<file path="config.mk">
export PLATFORM = asap7
export DESIGN_NAME = sample_packetizer_flat
export DESIGN_NICKNAME = d
export VERILOG_FILES = /design/src/rtl/acoustics_pkt_pkg.sv /design/src/rtl/sample_packetizer_if.sv /design/src/rtl/sample_fifo.sv /design/src/rtl/sample_packetizer.sv /design/src/flat_wrapper.sv
export SDC_FILE = /design/constraint.sdc
export NUM_CORES = 1
export LEC_CHECK = 0
export BUFFER_PORTS_ARGS = -buffer_cell BUFx2_ASAP7_75t_R
export CAP_MARGIN = 0
export CORE_ASPECT_RATIO = 1.75
export CORE_MARGIN = 1
export CORE_UTILIZATION = 45
export CORNER = BC
export CTS_CLUSTER_SIZE = 25
export DETAILED_ROUTE_END_ITERATION = 12
export SLEW_MARGIN = 20
export SYNTH_ARGS = -nofsm -noshare
export SYNTH_HDL_FRONTEND = slang
export SYNTH_SLANG_ARGS = --single-unit
</file>
<file path="constraint.sdc">
# times in ps, capacitances in fF
create_clock -name clk -period 740 [get_ports clk]
set_clock_uncertainty 10 [all_clocks]
set_input_delay 148 -clock clk [delete_from_list [all_inputs] [get_ports clk]]
set_output_delay 148 -clock clk [all_outputs]
set_load 10 [all_outputs]
</file>
<file path="src/rtl/acoustics_pkt_pkg.sv">
// rtl/acoustics_pkt_pkg.sv - Shared constants, FSM state type and sizing helper for the sample packetizer
package acoustics_pkt_pkg;

   localparam logic [7:0] SYNC0 = 8'hA5;
   localparam logic [7:0] SYNC1 = 8'h5A;

   typedef enum logic [2:0] {
      IDLE,
      HDR0,
      HDR1,
      SEQ,
      SHI,
      SLO,
      CSUM
   } pkt_state_t;

   // Two sync bytes, seq and csum frame the two bytes carried per sample.
   function automatic int pkt_bytes(input int pkt_len);
      return 4 + 2 * pkt_len;
   endfunction

endpackage

</file>
<file path="src/rtl/sample_packetizer_if.sv">
// rtl/sample_packetizer_if.sv - Sample input, UART byte handshake and status signals of the packetizer
interface sample_packetizer_if #(
   parameter int SAMPLE_W = 12,
   parameter int DEPTH    = 64
);
   logic                    sample_valid;
   logic [SAMPLE_W-1:0]     sample_data;
   logic                    logging_en;
   logic                    tx_ready;
   logic                    tx_send;
   logic [7:0]              tx_byte;
   logic [$clog2(DEPTH):0]  fifo_count;
   logic                    overflow;
   logic                    busy;

   modport master (
      input  sample_valid, sample_data, logging_en, tx_ready,
      output tx_send, tx_byte, fifo_count, overflow, busy
   );

   modport slave (
      output sample_valid, sample_data, logging_en, tx_ready,
      input  tx_send, tx_byte, fifo_count, overflow, busy
   );

endinterface

</file>
<file path="src/rtl/sample_fifo.sv">
// rtl/sample_fifo.sv - Show-ahead synchronous sample FIFO with wrap-bit pointers
module sample_fifo #(
   parameter int SAMPLE_W = 12,
   parameter int DEPTH    = 64
) (
   input  logic                   clk,
   input  logic                   reset,
   input  logic                   wr_en,
   input  logic [SAMPLE_W-1:0]    wr_data,
   input  logic                   rd_en,
   output logic [SAMPLE_W-1:0]    head,
   output logic [$clog2(DEPTH):0] count,
   output logic                   full,
   output logic                   empty
);
   localparam int AW = $clog2(DEPTH);

   logic [SAMPLE_W-1:0] mem [DEPTH];
   logic [AW:0]         wr_ptr;
   logic [AW:0]         rd_ptr;

   always_ff @(posedge clk or posedge reset) begin
      if (reset) begin
         wr_ptr <= '0;
         rd_ptr <= '0;
      end else begin
         if (wr_en) wr_ptr <= wr_ptr + 1'b1;
         if (rd_en) rd_ptr <= rd_ptr + 1'b1;
      end
   end

   // Storage needs no reset; occupancy is defined purely by the pointers.
   always_ff @(posedge clk) begin
      if (wr_en) mem[wr_ptr[AW-1:0]] <= wr_data;
   end

   assign head  = mem[rd_ptr[AW-1:0]];
   assign count = wr_ptr - rd_ptr;
   assign empty = (wr_ptr == rd_ptr);
   assign full  = (wr_ptr[AW] != rd_ptr[AW]) && (wr_ptr[AW-1:0] == rd_ptr[AW-1:0]);

endmodule

</file>
<file path="src/rtl/sample_packetizer.sv">
// rtl/sample_packetizer.sv - Buffers ADC samples and streams them as framed, checksummed UART byte packets
module sample_packetizer #(
   parameter int SAMPLE_W = 12,
   parameter int DEPTH    = 64,
   parameter int PKT_LEN  = 16
) (
   input  logic                clk,
   input  logic                reset,
   sample_packetizer_if.master bus
);
   import acoustics_pkt_pkg::*;

   localparam int               AW         = $clog2(DEPTH);
   localparam int               CNT_W      = $clog2(PKT_LEN + 1);
   localparam logic [AW:0]      PKT_THRESH = (AW+1)'(PKT_LEN);
   localparam logic [CNT_W-1:0] PKT_LAST   = CNT_W'(PKT_LEN);

   pkt_state_t          state, state_n;
   logic                waiting, waiting_n;
   logic                seen_low, seen_low_n;
   logic                tx_send_q, tx_send_n;
   logic [7:0]          tx_byte_q, tx_byte_n;
   logic [7:0]          csum, csum_n;
   logic [7:0]          seq, seq_n;
   logic [CNT_W-1:0]    scnt, scnt_n;
   logic                overflow_q;
   logic                push, pop, drop;
   logic                fifo_full, fifo_empty;
   logic [SAMPLE_W-1:0] fifo_head;
   logic [AW:0]         fifo_count;
   logic [15:0]         head_ext;
   logic [7:0]          head_hi, head_lo;

   sample_fifo #(
      .SAMPLE_W (SAMPLE_W),
      .DEPTH    (DEPTH)
   ) u_fifo (
      .clk     (clk),
      .reset   (reset),
      .wr_en   (push),
      .wr_data (bus.sample_data),
      .rd_en   (pop),
      .head    (fifo_head),
      .count   (fifo_count),
      .full    (fifo_full),
      .empty   (fifo_empty)
   );

   // A full FIFO still accepts a sample when the LO byte pops the head this cycle.
   assign push = bus.sample_valid && bus.logging_en && (!fifo_full || pop);
   assign drop = bus.sample_valid && bus.logging_en && fifo_full && !pop;

   assign head_ext = 16'(fifo_head);
   assign head_hi  = head_ext[15:8];
   assign head_lo  = head_ext[7:0];

   always_ff @(posedge clk or posedge reset) begin
      if (reset) begin
         state      <= IDLE;
         waiting    <= 1'b0;
         seen_low   <= 1'b0;
         tx_send_q  <= 1'b0;
         tx_byte_q  <= 8'h00;
         csum       <= 8'h00;
         seq        <= 8'h00;
         scnt       <= '0;
         overflow_q <= 1'b0;
      end else begin
         state     <= state_n;
         waiting   <= waiting_n;
         seen_low  <= seen_low_n;
         tx_send_q <= tx_send_n;
         tx_byte_q <= tx_byte_n;
         csum      <= csum_n;
         seq       <= seq_n;
         scnt      <= scnt_n;
         if (drop) overflow_q <= 1'b1;
      end
   end

   always_comb begin
      state_n    = state;
      waiting_n  = waiting;
      seen_low_n = seen_low;
      tx_send_n  = 1'b0;
      tx_byte_n  = tx_byte_q;
      csum_n     = csum;
      seq_n      = seq;
      scnt_n     = scnt;
      pop        = 1'b0;

      if (state == IDLE) begin
         scnt_n = '0;
         if (fifo_count >= PKT_THRESH) state_n = HDR0;
      end else if (!waiting) begin
         if (bus.tx_ready) begin
            tx_send_n  = 1'b1;
            waiting_n  = 1'b1;
            seen_low_n = 1'b0;
            case (state)
               HDR0: tx_byte_n = SYNC0;
               HDR1: tx_byte_n = SYNC1;
               SEQ: begin
                  tx_byte_n = seq;
                  csum_n    = seq;
               end
               SHI: begin
                  tx_byte_n = head_hi;
                  csum_n    = csum ^ head_hi;
               end
               SLO: begin
                  tx_byte_n = head_lo;
                  csum_n    = csum ^ head_lo;
                  pop       = !fifo_empty;
                  scnt_n    = scnt + CNT_W'(1);
               end
               CSUM: begin
                  tx_byte_n = csum;
                  seq_n     = seq + 8'd1;
               end
               default: tx_byte_n = tx_byte_q;
            endcase
         end
      end else if (!seen_low) begin
         // The UART must visibly accept the byte before its idle level counts.
         if (!bus.tx_ready) seen_low_n = 1'b1;
      end else if (bus.tx_ready) begin
         waiting_n = 1'b0;
         case (state)
            HDR0:    state_n = HDR1;
            HDR1:    state_n = SEQ;
            SEQ:     state_n = SHI;
            SHI:     state_n = SLO;
            SLO:     state_n = (scnt == PKT_LAST) ? CSUM : SHI;
            CSUM:    state_n = IDLE;
            default: state_n = IDLE;
         endcase
      end
   end

   assign bus.tx_send    = tx_send_q;
   assign bus.tx_byte    = tx_byte_q;
   assign bus.fifo_count = fifo_count;
   assign bus.overflow   = overflow_q;
   assign bus.busy       = (state != IDLE);

endmodule

</file>
<file path="src/flat_wrapper.sv">
// flat-port wrapper written by rule: the top's interface ports become plain ports
module sample_packetizer_flat import acoustics_pkt_pkg::*;
#(
   parameter int SAMPLE_W = 12,
   parameter int DEPTH    = 64,
   parameter int PKT_LEN  = 16
)
  (clk, reset, bus_sample_valid, bus_sample_data, bus_logging_en, bus_tx_ready, bus_tx_send, bus_tx_byte, bus_fifo_count, bus_overflow, bus_busy);
  sample_packetizer_if #(.SAMPLE_W(SAMPLE_W), .DEPTH(DEPTH)) bus_i ();
  input  logic clk;
  input  logic reset;
  input wire logic [$bits(bus_i.sample_valid)-1:0] bus_sample_valid;
  input wire logic [$bits(bus_i.sample_data)-1:0] bus_sample_data;
  input wire logic [$bits(bus_i.logging_en)-1:0] bus_logging_en;
  input wire logic [$bits(bus_i.tx_ready)-1:0] bus_tx_ready;
  output wire logic [$bits(bus_i.tx_send)-1:0] bus_tx_send;
  output wire logic [$bits(bus_i.tx_byte)-1:0] bus_tx_byte;
  output wire logic [$bits(bus_i.fifo_count)-1:0] bus_fifo_count;
  output wire logic [$bits(bus_i.overflow)-1:0] bus_overflow;
  output wire logic [$bits(bus_i.busy)-1:0] bus_busy;
  assign bus_i.sample_valid = bus_sample_valid;
  assign bus_i.sample_data = bus_sample_data;
  assign bus_i.logging_en = bus_logging_en;
  assign bus_i.tx_ready = bus_tx_ready;
  assign bus_tx_send = bus_i.tx_send;
  assign bus_tx_byte = bus_i.tx_byte;
  assign bus_fifo_count = bus_i.fifo_count;
  assign bus_overflow = bus_i.overflow;
  assign bus_busy = bus_i.busy;
  sample_packetizer #(.SAMPLE_W(SAMPLE_W), .DEPTH(DEPTH), .PKT_LEN(PKT_LEN)) u_core (.clk(clk), .reset(reset), .bus(bus_i));
endmodule
</file>
### After elaboration in Yosys (flattened, before gate mapping)

Memories as Yosys holds them, arrays and structs flattened.
Cells that the tools add are included.

* bits in registers: 50
* latch bits: 0
* RAM bits: 768
* bits in read-only memories: 0
* bits of input ports: 17
* output and inout bits: 18
* logic and storage cells: 86
* memories: 1

Memories
* u_core.u_fifo.mem: words 64, width 12, read ports 1, clocked after memory_dff 0, write ports 1, line sample_fifo.sv:18 `logic [SAMPLE_W-1:0] mem [DEPTH];`

* add/subtract/negate cells: 5
* $mul: 0
* divide/modulo/power cells: 0
* magnitude comparators: 1
* equality and inequality tests: 12
* shift operators: 0
* multiplexer cells: 28
* bitwise gates (word level): 4
* reductions and logical operators: 24

Operator list (number)
* case mux 8 bit (6 select lines): 1
* case mux 8 bit (3 select lines): 1
* two-way mux 5 bit: 4
* AND reduction 4 bit: 4
* two-way mux 1 bit: 15
* two-way mux 3 bit: 5
* case mux 3 bit (5 select lines): 1
* adder 7 x 1 -> 7 bit, second input constant: 2
* nonzero test 2 bit: 5
* equality test 3 bit, second input constant: 3
* adder 8 x 1 -> 8 bit, second input constant: 1
* XOR 8 x 4 -> 8 bit: 1
* XOR 8 bit: 1
* equality test 7 bit: 1
* >= comparator 7 x 5 -> 1 bit, second input constant: 1
* subtractor 7 bit: 1
* equality test 3 x 2 -> 1 bit, second input constant: 2
* equality test 6 bit: 1
* nonzero test 3 bit: 2
* nonzero test 6 bit: 1
* adder 5 x 1 -> 5 bit, second input constant: 1
* equality test 5 bit, second input constant: 1
* logical AND 1 bit: 5
* inequality test 2 bit, second input constant: 2
* other kinds (9): 12

### Longest topological paths before layout

Gate-level depths: netlist of run 1.

* depth after elaboration: 10
* mapped depth: 13
* gate-level depth less buffers: 10

### Hierarchy

A second synthesis of run 1 with hierarchy kept.

* cell total of the unflattened synthesis: 4359
* area, all modules: 559.158 um2

By module, submodules not included
* sample_fifo: instances 1, cells an instance 4122, area each 526.936 um2, sequential area each 229.256 um2
* sample_packetizer: instances 1, cells an instance 237, area each 32.222 um2, sequential area each 13.647 um2

### Worst setup path after synthesis of run 1

No wires, ideal clock.

* path kind: reg-to-output
* from: reg u_core.u_fifo.rd_ptr[0]
* to: out bus_fifo_count[6]
* arrival time: 263.7 ps
* required time: 582.0 ps
* path slack: 318.3 ps
* cell stages (with the launch flop): 12
* path buffers: 3
* cell sequence: DFFASRHQNx1 -> BUFx6f -> INVx1 -> BUFx2 -> BUFx2 -> NAND2x1 -> FAx1 -> MAJx2 -> MAJx2 -> MAJx2 -> MAJx2 -> XNOR2x2

* cells in the longest elaborated chain, start to end: 1

RTL lines
* from (decl): line sample_fifo.sv:20 `logic [AW:0] rd_ptr;`
* from (signal assigned): line sample_fifo.sv:28 `if (rd_en) rd_ptr <= rd_ptr + 1'b1;`
* subtractor 7 bit: line sample_fifo.sv:38 `assign count = wr_ptr - rd_ptr;`
* to (decl): line flat_wrapper.sv:18 `output wire logic [$bits(bus_i.fifo_count)-1:0] bus_fifo_count;`

No other way between the ends.

### Worst setup path in the final report of run 1

Same ends and word-level chain as after synthesis.

==> results.md, run 1 <==
- The flow ran to the end, and the final reports show no timing, DRC or antenna violations.
- STA puts the critical path data required time at 582 ps.
- After synthesis, the cell types taking the most area are DFFHQNx1_ASAP7_75t_R 38%, NAND2x1_ASAP7_75t_R 9.0%, AO21x1_ASAP7_75t_R 8.9%.
- The worst setup path is of the register to output pin kind.
- Among all stages on the critical path, the largest delay is contributed by INVx2_ASAP7_75t_R.
- Data arrives at the worst endpoint at 393 ps.
- The largest incremental delay on the critical path is 59 ps.
- Global routing consumed, over all layers together, 11.21% of the routing resources.
- The tree is rooted in a BUFx16f_ASAP7_75t_R.
- Hold is met by 31.21 ps.
- The TritonCTS clock tree is built.
- From bottom edge to top edge, the die measures 49.65 µm.
- The number of antenna diodes in the final layout is 0.
- VDD sags by at most 4.738 mV.
- The cell area reported after detailed placement is 570.9 µm².
- In this run, post-CTS repair resized a total of 0 instances.
- For this run, the number of Yosys warnings is 1.
- The initial core utilization is 45.24%.
- The core region is 1291 µm².
- Along the worst path, the maximum fanout reaches 52.
- The cell leakage power is 395.0 nW.
- The maximum clock frequency is 1.814 GHz.
- The most used flip-flop cell after synthesis is DFFHQNx1_ASAP7_75t_R.
- The startpoint identified for the worst register-to-register timing path is u_core.u_fifo.rd_ptr[0].
- The final max-slew violation count came to 0.
- The number of buffers inserted during clock tree synthesis is 39.
- The worst-margin pin slew is 301.6 ps.
- The startpoint identified for the worst hold timing path is u_core.bus.tx_byte[6].
- The share of cells above drive strength 1 is 27.49%.
- The count of nets left with antenna violations once routing finished came out at 0.
- Counting flops with an async set or reset pin after synthesis yields a share of 6.112%.
- The H-tree was split into 2 levels.
- The hold-fix buffer count after cts is 0.
- The total setup buffers inserted after CTS is 0.
- The kind of capture point of the worst setup path is an output pin.
- The deepest clock path buffer count is 3.
- By instance count, the cell type seen most on the critical path is MAJx2_ASAP7_75t_R.
- The hold violation count in the final report is 0.
- Summed over all layers, the global routing overflow is 0.
- In this run, synthesis produced a sequential element count of 818.
- Leaving out fill and tap cells, the most frequent cell in the layout is DFFHQNx1_ASAP7_75t_R.
- The register area share after synthesis is 41.60%.
- The total of fill cells in the finished design is 6,589.
- The number of optimization iterations in the first detailed-route pass is 4.
- The post-synthesis cell type count is 52.
- The path class of the tightest hold or removal check is register to register.
- The number of buffers and inverters on the critical path is 2.
- In this run the worst setup path begins at u_core.u_fifo.rd_ptr[0].
- The die covers 1451 µm².
- The signal on the critical path passes through INVx2 > NAND2x1 > FAx1 > MAJx2 > MAJx2 > MAJx2 > MAJx2 > XNOR2x2 > BUFx2.
- The die is 29.23 µm wide.
- The number of instances in the synthesized netlist is 4,611.
- The total power per unit cell area is 12,240 nW/µm².
- The fraction of post-synthesis cell area in the top cell type by area is 38.35%.
- Summed over all failing endpoints, the final setup total negative slack is 0 ps.
- During I/O placement, the number of pins put on the boundary was 35.
- Counting I/O delays and the setup requirement, the final critical path takes 551.3 ps.
- In the layout the commonest cells are 768 x DFFHQNx1_ASAP7_75t_R, 603 x NAND2x1_ASAP7_75t_R, 593 x AO21x1_ASAP7_75t_R.
- Setup repair after global routing left no endpoint under its margin.
- The number of global-route vias before repair is 33,797.
- The half-perimeter wire length after detailed placement is 8.286 mm.
- Detailed routing placed a total of 954 µm of wire on M4.
- Summed over all nets, wire length on M3 after detailed routing comes to 7.570 mm.
- Dividing the final minimum period by the clock period gives 74.50%.
- The wire length of the first global-routing pass is 20.39 mm.
- The final net count is 4,362.
- The pin count of the biggest net entering global routing is 133.
- The tool flagged a number of max-cap violations equal to 0.
- The initialized floorplan defines 176 standard-cell rows.
- The final layout contains routed wiring with a total length of 14.09 mm.
- Each instance of the synthesized netlist takes up on average 0.1266 µm².
- The number of buffers inserted by port buffering is 34.
- The clock-pin slew reported for the worst setup and hold paths after clock tree synthesis is 14 ps.
- The cell family contributing the most delay on the critical path is adder cells.
- The first routing iteration left 738 violations.
- The last weighted congestion value of the routability-driven placer is 0.5559.
- After detailed routing, the wire length on M2 is 5.426 mm.
- The count of unresolved DRC violations after routing is 0.
- STA classifies the critical path startpoint as a register.
- The post-layout instance area is 591.4 µm².
- The total via count after detailed routing is 39,368.
- CTS saw 818 sinks.
- The post-synthesis cell area is 583.9 µm².
- Clock latency on the worst-skew pair, taken at its later pin, is 73 ps.
- After detailed routing, the average wire length per cell comes to 2.932 µm.
- The average vias per placed instance is 8.191.
- The final setup violation count is 0.
- The relative area change from synthesis to final layout is 1.289%.
- DFFHQNx1_ASAP7_75t_R takes more of the synthesized area than any other cell.
- The normalized max-slew margin is 5.740%.
## worst register-to-register path, stage delays in order, from the launching register on
cell and delay, ps:
DFFASRHQNx1_ASAP7_75t_R 49, BUFx6f_ASAP7_75t_R 22, BUFx16f_ASAP7_75t_R 23, BUFx16f_ASAP7_75t_R 72
BUFx6f_ASAP7_75t_R 61, OA211x2_ASAP7_75t_R 123, OR3x1_ASAP7_75t_R 27, AO33x2_ASAP7_75t_R 38
OA31x2_ASAP7_75t_R 21, AO21x1_ASAP7_75t_R 16, OR4x1_ASAP7_75t_R 25, OA211x2_ASAP7_75t_R 27
## power breakdown
part / switching [W] / internal [W] / leakage (nW)
clock: 0.000584 / 0.000754 / 19.3
sequential: 0.000343 / 0.00248 / 113
combinational: 0.00152 / 0.00156 / 263
total: 0.00245 / 0.00479 / 395
## logic make-up after synthesis
kind of cell	count (synthesis)	share of synthesized area (%)
adder cells (fa/ha/maj)	8	0.1923
AND/OR/NAND/NOR	1412	21.74
other	1	0.007491
flip-flops	818	41.60
buffers and inverters	808	8.735
XOR/XNOR	30	0.8290
AO/OA/AOI/OAI	1534	26.90
## per-stage QoR
step	total power, W	utilization [%]	cells	setup slack [ps]
2_1_floorplan	0.005598	-	4660	318.3
3_3_place_gp	0.005908	44.23	4740	257.2
3_5_place_dp	0.005916	44.23	4740	257.9
4_1_cts	0.007211	45.72	4802	175.9
5_1_grt	0.007426	45.82	4806	168.8
6_report	0.007241	45.82	4806	188.7
## final cells by class
type,instances,area (µm²),area share [%]
Inverter,372,16.32,2.759
Clock buffer,58,18.92,3.200
Clock inverter,4,0.2770,0.04684
Multi-Input combinational cell,2984,290.0,49.03
Tap cell,441,12.86,2.174
Timing Repair Buffer,79,7.990,1.351
Sequential cell,818,242.9,41.07
Tie cell,50,2.187,0.3698
## cell usage after synthesis, types with 9 or more instances
library cell and count:
OA21x2_ASAP7_75t_R 470, DFFASRHQNx1_ASAP7_75t_R 50, BUFx3_ASAP7_75t_R 73, OR3x1_ASAP7_75t_R 187, AOI22x1_ASAP7_75t_R 19, BUFx6f_ASAP7_75t_R 19, DFFHQNx1_ASAP7_75t_R 768, AND2x2_ASAP7_75t_R 88
AND2x4_ASAP7_75t_R 17, XNOR2x2_ASAP7_75t_R 15, OR4x1_ASAP7_75t_R 15, OAI21x1_ASAP7_75t_R 27, AO21x1_ASAP7_75t_R 593, AND4x1_ASAP7_75t_R 9, AO21x2_ASAP7_75t_R 32, NAND2x1_ASAP7_75t_R 603
NOR2x1_ASAP7_75t_R 344, INVx1_ASAP7_75t_R 372, XOR2x2_ASAP7_75t_R 13, NAND2x2_ASAP7_75t_R 19, OA211x2_ASAP7_75t_R 349, BUFx2_ASAP7_75t_R 336, AND3x1_ASAP7_75t_R 95, OR2x2_ASAP7_75t_R 15
## path summary, 6_finish.rpt
kind                                      endpoint  depth (start not counted)  slack [ps]
max in group asynchronous  u_core.u_fifo.wr_ptr[0]                          3         565
min reg2reg                  u_core.bus.tx_byte[6]                          1          31
max                              bus_fifo_count[6]                          9         189
min in group asynchronous       u_core.bus.tx_send                          3          97
min                          u_core.bus.tx_byte[6]                          1          31
max reg2reg                         u_core.csum[3]                         11         221
## metal layers
layer  track usage, %  vias up  share of wire, %
M1                  -    14787                 -
M2              25.73    22705                39
M3              25.55     1783                54
M4              1.376       93               6.8
M5              1.132        0               1.0
M6                  0        0                 0
M7                  0        -                 0
## flip-flops by register name, summed over array words and instances (netlist names), 3 cells and up
| name | flops |
|---|---|
| u_core.u_fifo.mem | 768 |
| u_core.bus.tx_byte | 8 |
| u_core.csum | 8 |
| u_core.seq | 8 |
| u_core.u_fifo.rd_ptr | 7 |
| u_core.u_fifo.wr_ptr | 7 |
| u_core.scnt | 5 |
| u_core.state | 3 |
Power figures use the tool's default switching activity.
==> inputs of run 2 (changes only) <==
clock period = 470 ps   (was 740 ps; I/O delays follow)
==> run 2 against run 1 <==
  * Design area up 1.2%
  * Non-clock buffer count is 59 higher
  * First-iteration DRC count up 12%
  * Critical path depth fell by 2
  * Hold slack got worse by 2.5 ps
  * Count of clock-buffer cells in the layout rose by 3
  * Largest cell class unchanged
  * Largest power group unchanged
==> results.md, run 2 (synthesized netlist as in run 1, its figures left out) <==
- The number of buffers inserted during clock tree synthesis is 40.
- The largest incremental delay on the critical path is 88 ps.
- The worst setup path is launched from a register.
- The standard-cell row count is 176.
- The residual antenna-violating net count after detailed routing is 0.
- The initial utilization of the core area, before any placement, comes to 45.24%.
- The worst-margin pin slew is 258.2 ps.
- After routing the design area is 598.5 µm².
- The first global-routing pass estimated 20.41 mm of wire.
- Counting instances, the worst hold path has a depth of 1.
- In this run the most critical hold path is launched from u_core.bus.tx_byte[4].
- For this block, the via count after detailed routing is 39,124.
- The number of flip-flops under the largest register name is 768.
- The die is 29.23 µm wide.
- The run finished with clean final reports.
- Entering global routing, the biggest net connects 92 pins.
- The later pin in the worst-skew pair is clocked with a latency of 74 ps.
- Dividing total power by cell area gives a power density of 19,170 nW/µm².
- The critical path data required time is 366 ps.
- The final-layout worst hold slack is 28.71 ps.
- The post-cts repair resize count is 0.
- Clock-pin slew was measured on the worst setup and hold paths at 20 ps.
- Among the stages of the critical path, the cell type that occurs most often is MAJx2_ASAP7_75t_R.
- The cell leakage power is 403.0 nW.
- During placement, the flow inserted port buffers numbering 34.
- The standard cell core area is 1291 µm².
- The worst reg2reg path startpoint is u_core.u_fifo.rd_ptr[0].
- The number of setup buffers added after CTS is 0.
- The TritonCTS clock tree is built.
- The root buffer cell chosen for the clock tree is BUFx16f_ASAP7_75t_R.
- Leaving out fill and tap cells, the most frequent cells in the layout are 768 x DFFHQNx1_ASAP7_75t_R, 603 x NAND2x1_ASAP7_75t_R, 593 x AO21x1_ASAP7_75t_R.
- Adding up every negative setup slack in the final design gives 0 ps.
- In the final design database the tool counted 4,422 nets.
- The detailed router finished its first iteration with 825 violations.
- The kind of capture point of the worst setup path is an output pin.
- Leaving out fill and tap cells, the most frequent cell in the layout is DFFHQNx1_ASAP7_75t_R.
- In this run, post-CTS hold repair placed 0 buffers.
- Compared with the post-synthesis result, the final layout area differs by 2.502%.
- The class of the most critical setup path is register to output pin.
- The critical-path cell with the highest stage delay is DFFASRHQNx1_ASAP7_75t_R.
- The worst hold path terminates at u_core.bus.tx_byte[4].
- The post-route netlist has 28.56% of its cells at a drive strength greater than 1.
- The worst reg-to-reg setup slack is 44 ps.
- The max-capacitance violation count is 0.
- The final max-slew violation count is 0.
- The final layout contains routed wiring with a total length of 13.88 mm.
- For this run, design rule violations remaining after detail routing come to 0.
- The worst path uses 96.55% of the clock period.
- The global routing usage summed across all routing layers is 11.16%.
- The floorplan step set the die height to 49.65 µm.
- The number of I/O pins is 35.
- The share of the core filled with cells is 46.37%.
- The average wire per cell in the routed design is 2.849 µm.
- The half-perimeter wire length after detailed placement is 8.860 mm.
- Once placement finished, the instance area stood at 577.1 µm².
- The cell depth of the worst flop-to-flop path is 8.
- The number of levels in the clock H-tree is 2.
- The min-delay analysis places its worst path in the category register to register.
- Based on the critical path, the design can be clocked at up to 2.204 GHz.
- The routed length on M4 is 863 µm.
- The die outline area is 1451 µm².
- The number of optimization iterations in the first detailed-route pass is 4.
- Counting along the longest clock path gives a buffer depth of 3.
- Setup repair after global routing left no endpoint under its margin.
- Counting I/O delays and the setup requirement, the final critical path takes 453.8 ps.
- The number of global-route vias before repair was 34,466.
- The routed length on M2 is 5.248 mm.
- The worst voltage drop across the vdd grid is 7.285 mV.
- The hold violation count in the final report came to 0.
- The endpoint identified for the worst register-to-register timing path is u_core.csum[0].
- The largest fanout on the critical path is 23.
- The residual overflow from global routing is 0.
- The critical path goes through INVx1 > BUFx3 > MAJx2 > MAJx2 > MAJx2 > XNOR2x2 > BUFx2.
- The last weighted congestion value of the routability-driven placer is 0.5668.
- The wire length on M3 is 7.608 mm.
- The critical path data arrival time is 350 ps.
- Dividing the detail-routed via count by the number of cells gives 8.032.
- The total of fill cells in the finished design is 6,652.
- In this run the tightest slew margin relative to its limit is 19.33%.
- The number of antenna diodes in the final layout is 0.
- The number of sinks driven by the clock tree is 818.
- The final setup violation count is 0.
[run 2: changes by cell type in the layout (fill, tap and decap cells not counted), sizes merged]
cell,change
CKINVDC,+1
INV,+2
BUF,+62
[run 2: layer usage]
metal	global-route usage (%)	share of wire, %	vias to the layer above
M1	-	-	14912
M2	25.23	38	22531
M3	25.95	55	1591
M4	0.9779	6.2	90
M5	1.240	1.1	0
M6	0	0	0
M7	0	0	-
[run 2: how the worst max path moves through the flow]
| stage | start | end | slack (ps) | depth (start not counted) |
|---|---|---|---|---|
| 2_1_floorplan | u_core.u_fifo.rd_ptr[0] | bus_fifo_count[6] | 102 | 11 |
| 3_3_place_gp | bus_tx_ready | u_core.u_fifo.mem[28][5] | 73 | 8 |
| 3_5_place_dp | bus_tx_ready | u_core.u_fifo.mem[28][5] | 71 | 8 |
| 4_1_cts | u_core.u_fifo.rd_ptr[3] | bus_fifo_count[6] | 8 | 7 |
| 5_1_grt | u_core.u_fifo.rd_ptr[3] | bus_fifo_count[6] | 2 | 7 |
| 6_report | u_core.u_fifo.rd_ptr[3] | bus_fifo_count[6] | 16 | 7 |
[run 2: layout make-up]
class / instances / area, µm² / area share (%)
Clock buffer: 61 / 19.84 / 3.316
Clock inverter: 7 / 0.9331 / 0.1559
Inverter: 372 / 16.32 / 2.726
Multi-Input combinational cell: 2984 / 290.0 / 48.45
Sequential cell: 818 / 242.9 / 40.59
Tap cell: 441 / 12.86 / 2.149
Tie cell: 50 / 2.187 / 0.3654
Timing Repair Buffer: 138 / 13.50 / 2.256
[run 2: metrics by stage]
step | setup WS [ps] | total power [W] | instances
final | 16.21 | 0.01147 | 4871
after detailed placement | 70.67 | 0.009347 | 4801
after global placement | 72.68 | 0.009332 | 4801
after CTS | 7.683 | 0.01148 | 4869
after global routing | 2.497 | 0.01179 | 4871
after floorplan | 102.3 | 0.008814 | 4660
[run 2: worst max-delay path: cells and delay by family, from the launching register on]
family                   cells  cell delay, ps
flip-flops                   1              88
buffers and inverters        3              82
adder cells (fa/ha/maj)      3              76
XOR/XNOR                     1              24
[run 2: where the power goes]
part	total (W)	switching [W]	internal, W
Clock	0.00219	0.000939	0.00125
Sequential	0.00440	0.000500	0.00390
Combinational	0.00488	0.00243	0.00244
==> inputs of run 3 (changes only) <==
SETUP_SLACK_MARGIN = 50.0   (was not set)
==> run 3 against run 2 <==
  * Design area rose by 0.14%
  * Worst setup slack improved by 45 ps
  * Critical path depth rose by 2
  * Count of clock-buffer cells in the layout did not move
  * Sequential share of layout area fell by 0.055 points
  * Via count barely moved
  * Clock power barely moved
  * Hold slack barely moved
  * First-iteration DRC count fell by 3.0%
  * Critical path type is now register to register
  * Critical endpoint is now u_core.csum[0]
  * Largest power group unchanged
==> results.md, run 3 (synthesized netlist as in run 1, its figures left out) <==
- Data on the critical path arrives at its endpoint at 454 ps.
- The average vias per placed instance is 8.019.
- The clock-pin slew reported for the worst setup and hold paths after clock tree synthesis is 15 ps.
- The number of global-route vias before repair is 34,513.
- The endpoint with the worst hold slack is u_core.bus.tx_byte[4].
- The clock root buffer master is BUFx16f_ASAP7_75t_R.
- The worst-margin pin slew is 241.7 ps.
- The maximum clock frequency is 2.443 GHz.
- The hold violation count in the final report was 0.
- The total wirelength of the detailed-routed design is 13.90 mm.
- Dividing total power by cell area gives a power density of 19,170 nW/µm².
- Relative to the synthesized area, the layout overhead comes to 2.642%.
- The first detailed-routing pass took 4 iterations.
- The startpoint of the worst hold path is u_core.bus.tx_byte[4].
- The critical path is of the register to register type.
- The number of I/O pins is 35.
- The run finished with clean final reports.
- The clock period minus final worst setup slack is 409.3 ps.
- The analysis attributes to cell leakage a power of 403.7 nW.
- Setup violations remaining at the end of the flow were counted as 0.
- For this design, the slowest cell found on the critical path is OA211x2_ASAP7_75t_R.
- The standard cell core area is 1291 µm².
- In the layout the commonest cells are 768 x DFFHQNx1_ASAP7_75t_R, 603 x NAND2x1_ASAP7_75t_R, 593 x AO21x1_ASAP7_75t_R.
- In this run, the number of DRC markers left after iteration 0 of detailed routing was 800.
- The standard-cell row count is 176.
- Counting the buffers created by CTS gives 40.
- The TritonCTS clock tree is built.
- Port buffering added 34 buffers.
- The antenna diode instance count is 0.
- The last weighted congestion value of the routability-driven placer is 0.5668.
- The floorplan step set the die width to 29.23 µm.
- Once detail routing completed, the nets flagged for antenna violations numbered 0.
- The most frequent cell on the critical path is AO221x1_ASAP7_75t_R.
- The cell depth of the worst flop-to-flop path is 9.
- Entering global routing, the biggest net connects 92 pins.
- The wire length of the first global-routing pass is 20.44 mm.
- The floorplan die height is 49.65 µm.
- The number of sinks driven by the clock tree is 818.
- The normalized max-slew margin is 24.48%.
- The tool flagged a number of max-cap violations equal to 0.
- The hold-fix buffer count after cts is 0.
- The average wire per cell in the routed design is 2.849 µm.
- The class of the most critical hold timing path is register to register.
- The element type at the critical path start is a register.
- The worst reg-to-reg setup slack is 61 ps.
- The initial utilization of the core area, before any placement, comes to 45.24%.
- The total negative slack for setup checks is 0 ps.
- Counting instances, the worst hold path has a depth of 1.
- The routed layout has 39,125 vias.
- The deepest clock path buffer count is 3.
- The critical path goes through BUFx3 > BUFx6f > OA211x2 > OR3x1 > AND3x1 > OAI21x1 > AO221x1 > AO221x1 > AO211x2.
- The global routing usage summed across all routing layers is 11.17%.
- For this run, design rule violations remaining after detail routing come to 0.
- The die outline area is 1451 µm².
- The largest fanout on the critical path is 75.
- After the last flow step, the layout net total stands at 4,430.
- The worst register-to-register path begins at u_core.u_fifo.rd_ptr[0].
- The final max-slew violation count was 0.
- Setup repair after global routing left no endpoint under its margin.
- VDD sags by at most 7.329 mV.
- The most frequent standard cell in the layout excluding fill and tap cells is DFFHQNx1_ASAP7_75t_R.
- The share of the core filled with cells is 46.43%.
- Once detailed placement completed, the half-perimeter wirelength came to 8.860 mm.
- The register with the most flip-flops in the layout has 768 of them.
- The endpoint of the lowest-slack register-to-register path is u_core.csum[0].
- In this design, the stage delay of the slowest critical-path cell is 79 ps.
- The critical path data required time is 515 ps.
- The residual overflow from global routing is 0.
- STA classifies the critical path endpoint as a register.
- The number of levels in the clock H-tree is 2.
- Of the cells placed in the final design, the portion with a size suffix greater than 1 is 28.71%.
- The insertion delay of the later-clocked pin in the worst-skew pair is 74 ps.
- The final critical-path share of the clock period is 87.08%.
run 3: cell types whose count changed in the layout (fill, tap and decap cells not counted):
cell,change
INVx1_ASAP7_75t_R,-1
BUFx3_ASAP7_75t_R,+8
BUFx2_ASAP7_75t_R,-1
INVx4_ASAP7_75t_R,+1
BUFx6f_ASAP7_75t_R,+1
run 3: layout make-up:
cell class	instances	area [µm²]
tie	50	2.187
fill	6653	691.4
clock inverter	7	0.9331
timing repair buffer	146	14.27
clock buffer	61	19.84
multi-input combinational	2984	290.0
inverter	372	16.36
sequential	818	242.9
tap	441	12.86
run 3: where the power goes:
| part | total, W | switching (W) | internal, W |
|---|---|---|---|
| logic | 0.00491 | 0.00246 | 0.00246 |
| clock network | 0.00220 | 0.000941 | 0.00126 |
| registers | 0.00438 | 0.000481 | 0.00390 |
| total | 0.0115 | 0.00388 | 0.00761 |
run 3: repair_timing:
action	4_1_cts	5_1_grt
setup buffers	7	1
resized for setup	8	0
setup endpoints to repair	3	1
pin swaps	0	1
run 3: routing by layer:
layer | share of wire [%] | global-route usage (%) | wire length [µm] | vias up
M1 | - | - | - | 14927
M2 | 38 | 25.19 | 5249 | 22518
M3 | 55 | 25.93 | 7606 | 1590
M4 | 6.3 | 1.073 | 874 | 90
M5 | 1.2 | 1.296 | 171 | 0
M6 | 0 | 0 | 0 | 0
M7 | 0 | 0 | 0 | -
run 3: per-stage QoR:
stage / cell area, µm² / cells / total power [W] / hold slack (ps) / worst slack [ps]
after CTS: 598.6 / 4876 / 0.01150 / 19.83 / 51.03
after detailed placement: 577.1 / 4801 / 0.009347 / 29.05 / 70.67
after floorplan: 586.0 / 4660 / 0.008814 / 25.80 / 102.3
after global routing: 599.3 / 4879 / 0.01181 / 28.29 / 50.10
final: 599.3 / 4879 / 0.01149 / 28.71 / 60.74
after global placement: 577.1 / 4801 / 0.009332 / 28.75 / 72.68
run 3: critical path, delay by kind of cell (launching register included):
family / cells / cell delay, ps
AOI/OAI and AO/OA: 5 / 172
buffers and inverters: 2 / 46
DFF: 1 / 49
and+or+nand+nor: 2 / 38
run 3: worst max path at each step:
stage	from	end	slack [ps]	cells after the start
floorplan	u_core.u_fifo.rd_ptr[0]	bus_fifo_count[6]	102	11
global placement	bus_tx_ready	u_core.u_fifo.mem[28][5]	73	8
detailed placement	bus_tx_ready	u_core.u_fifo.mem[28][5]	71	8
CTS	u_core.u_fifo.rd_ptr[0]	bus_fifo_count[6]	51	9
global route	u_core.u_fifo.rd_ptr[2]	bus_fifo_count[5]	50	6
finish	u_core.u_fifo.rd_ptr[0]	u_core.csum[0]	61	9
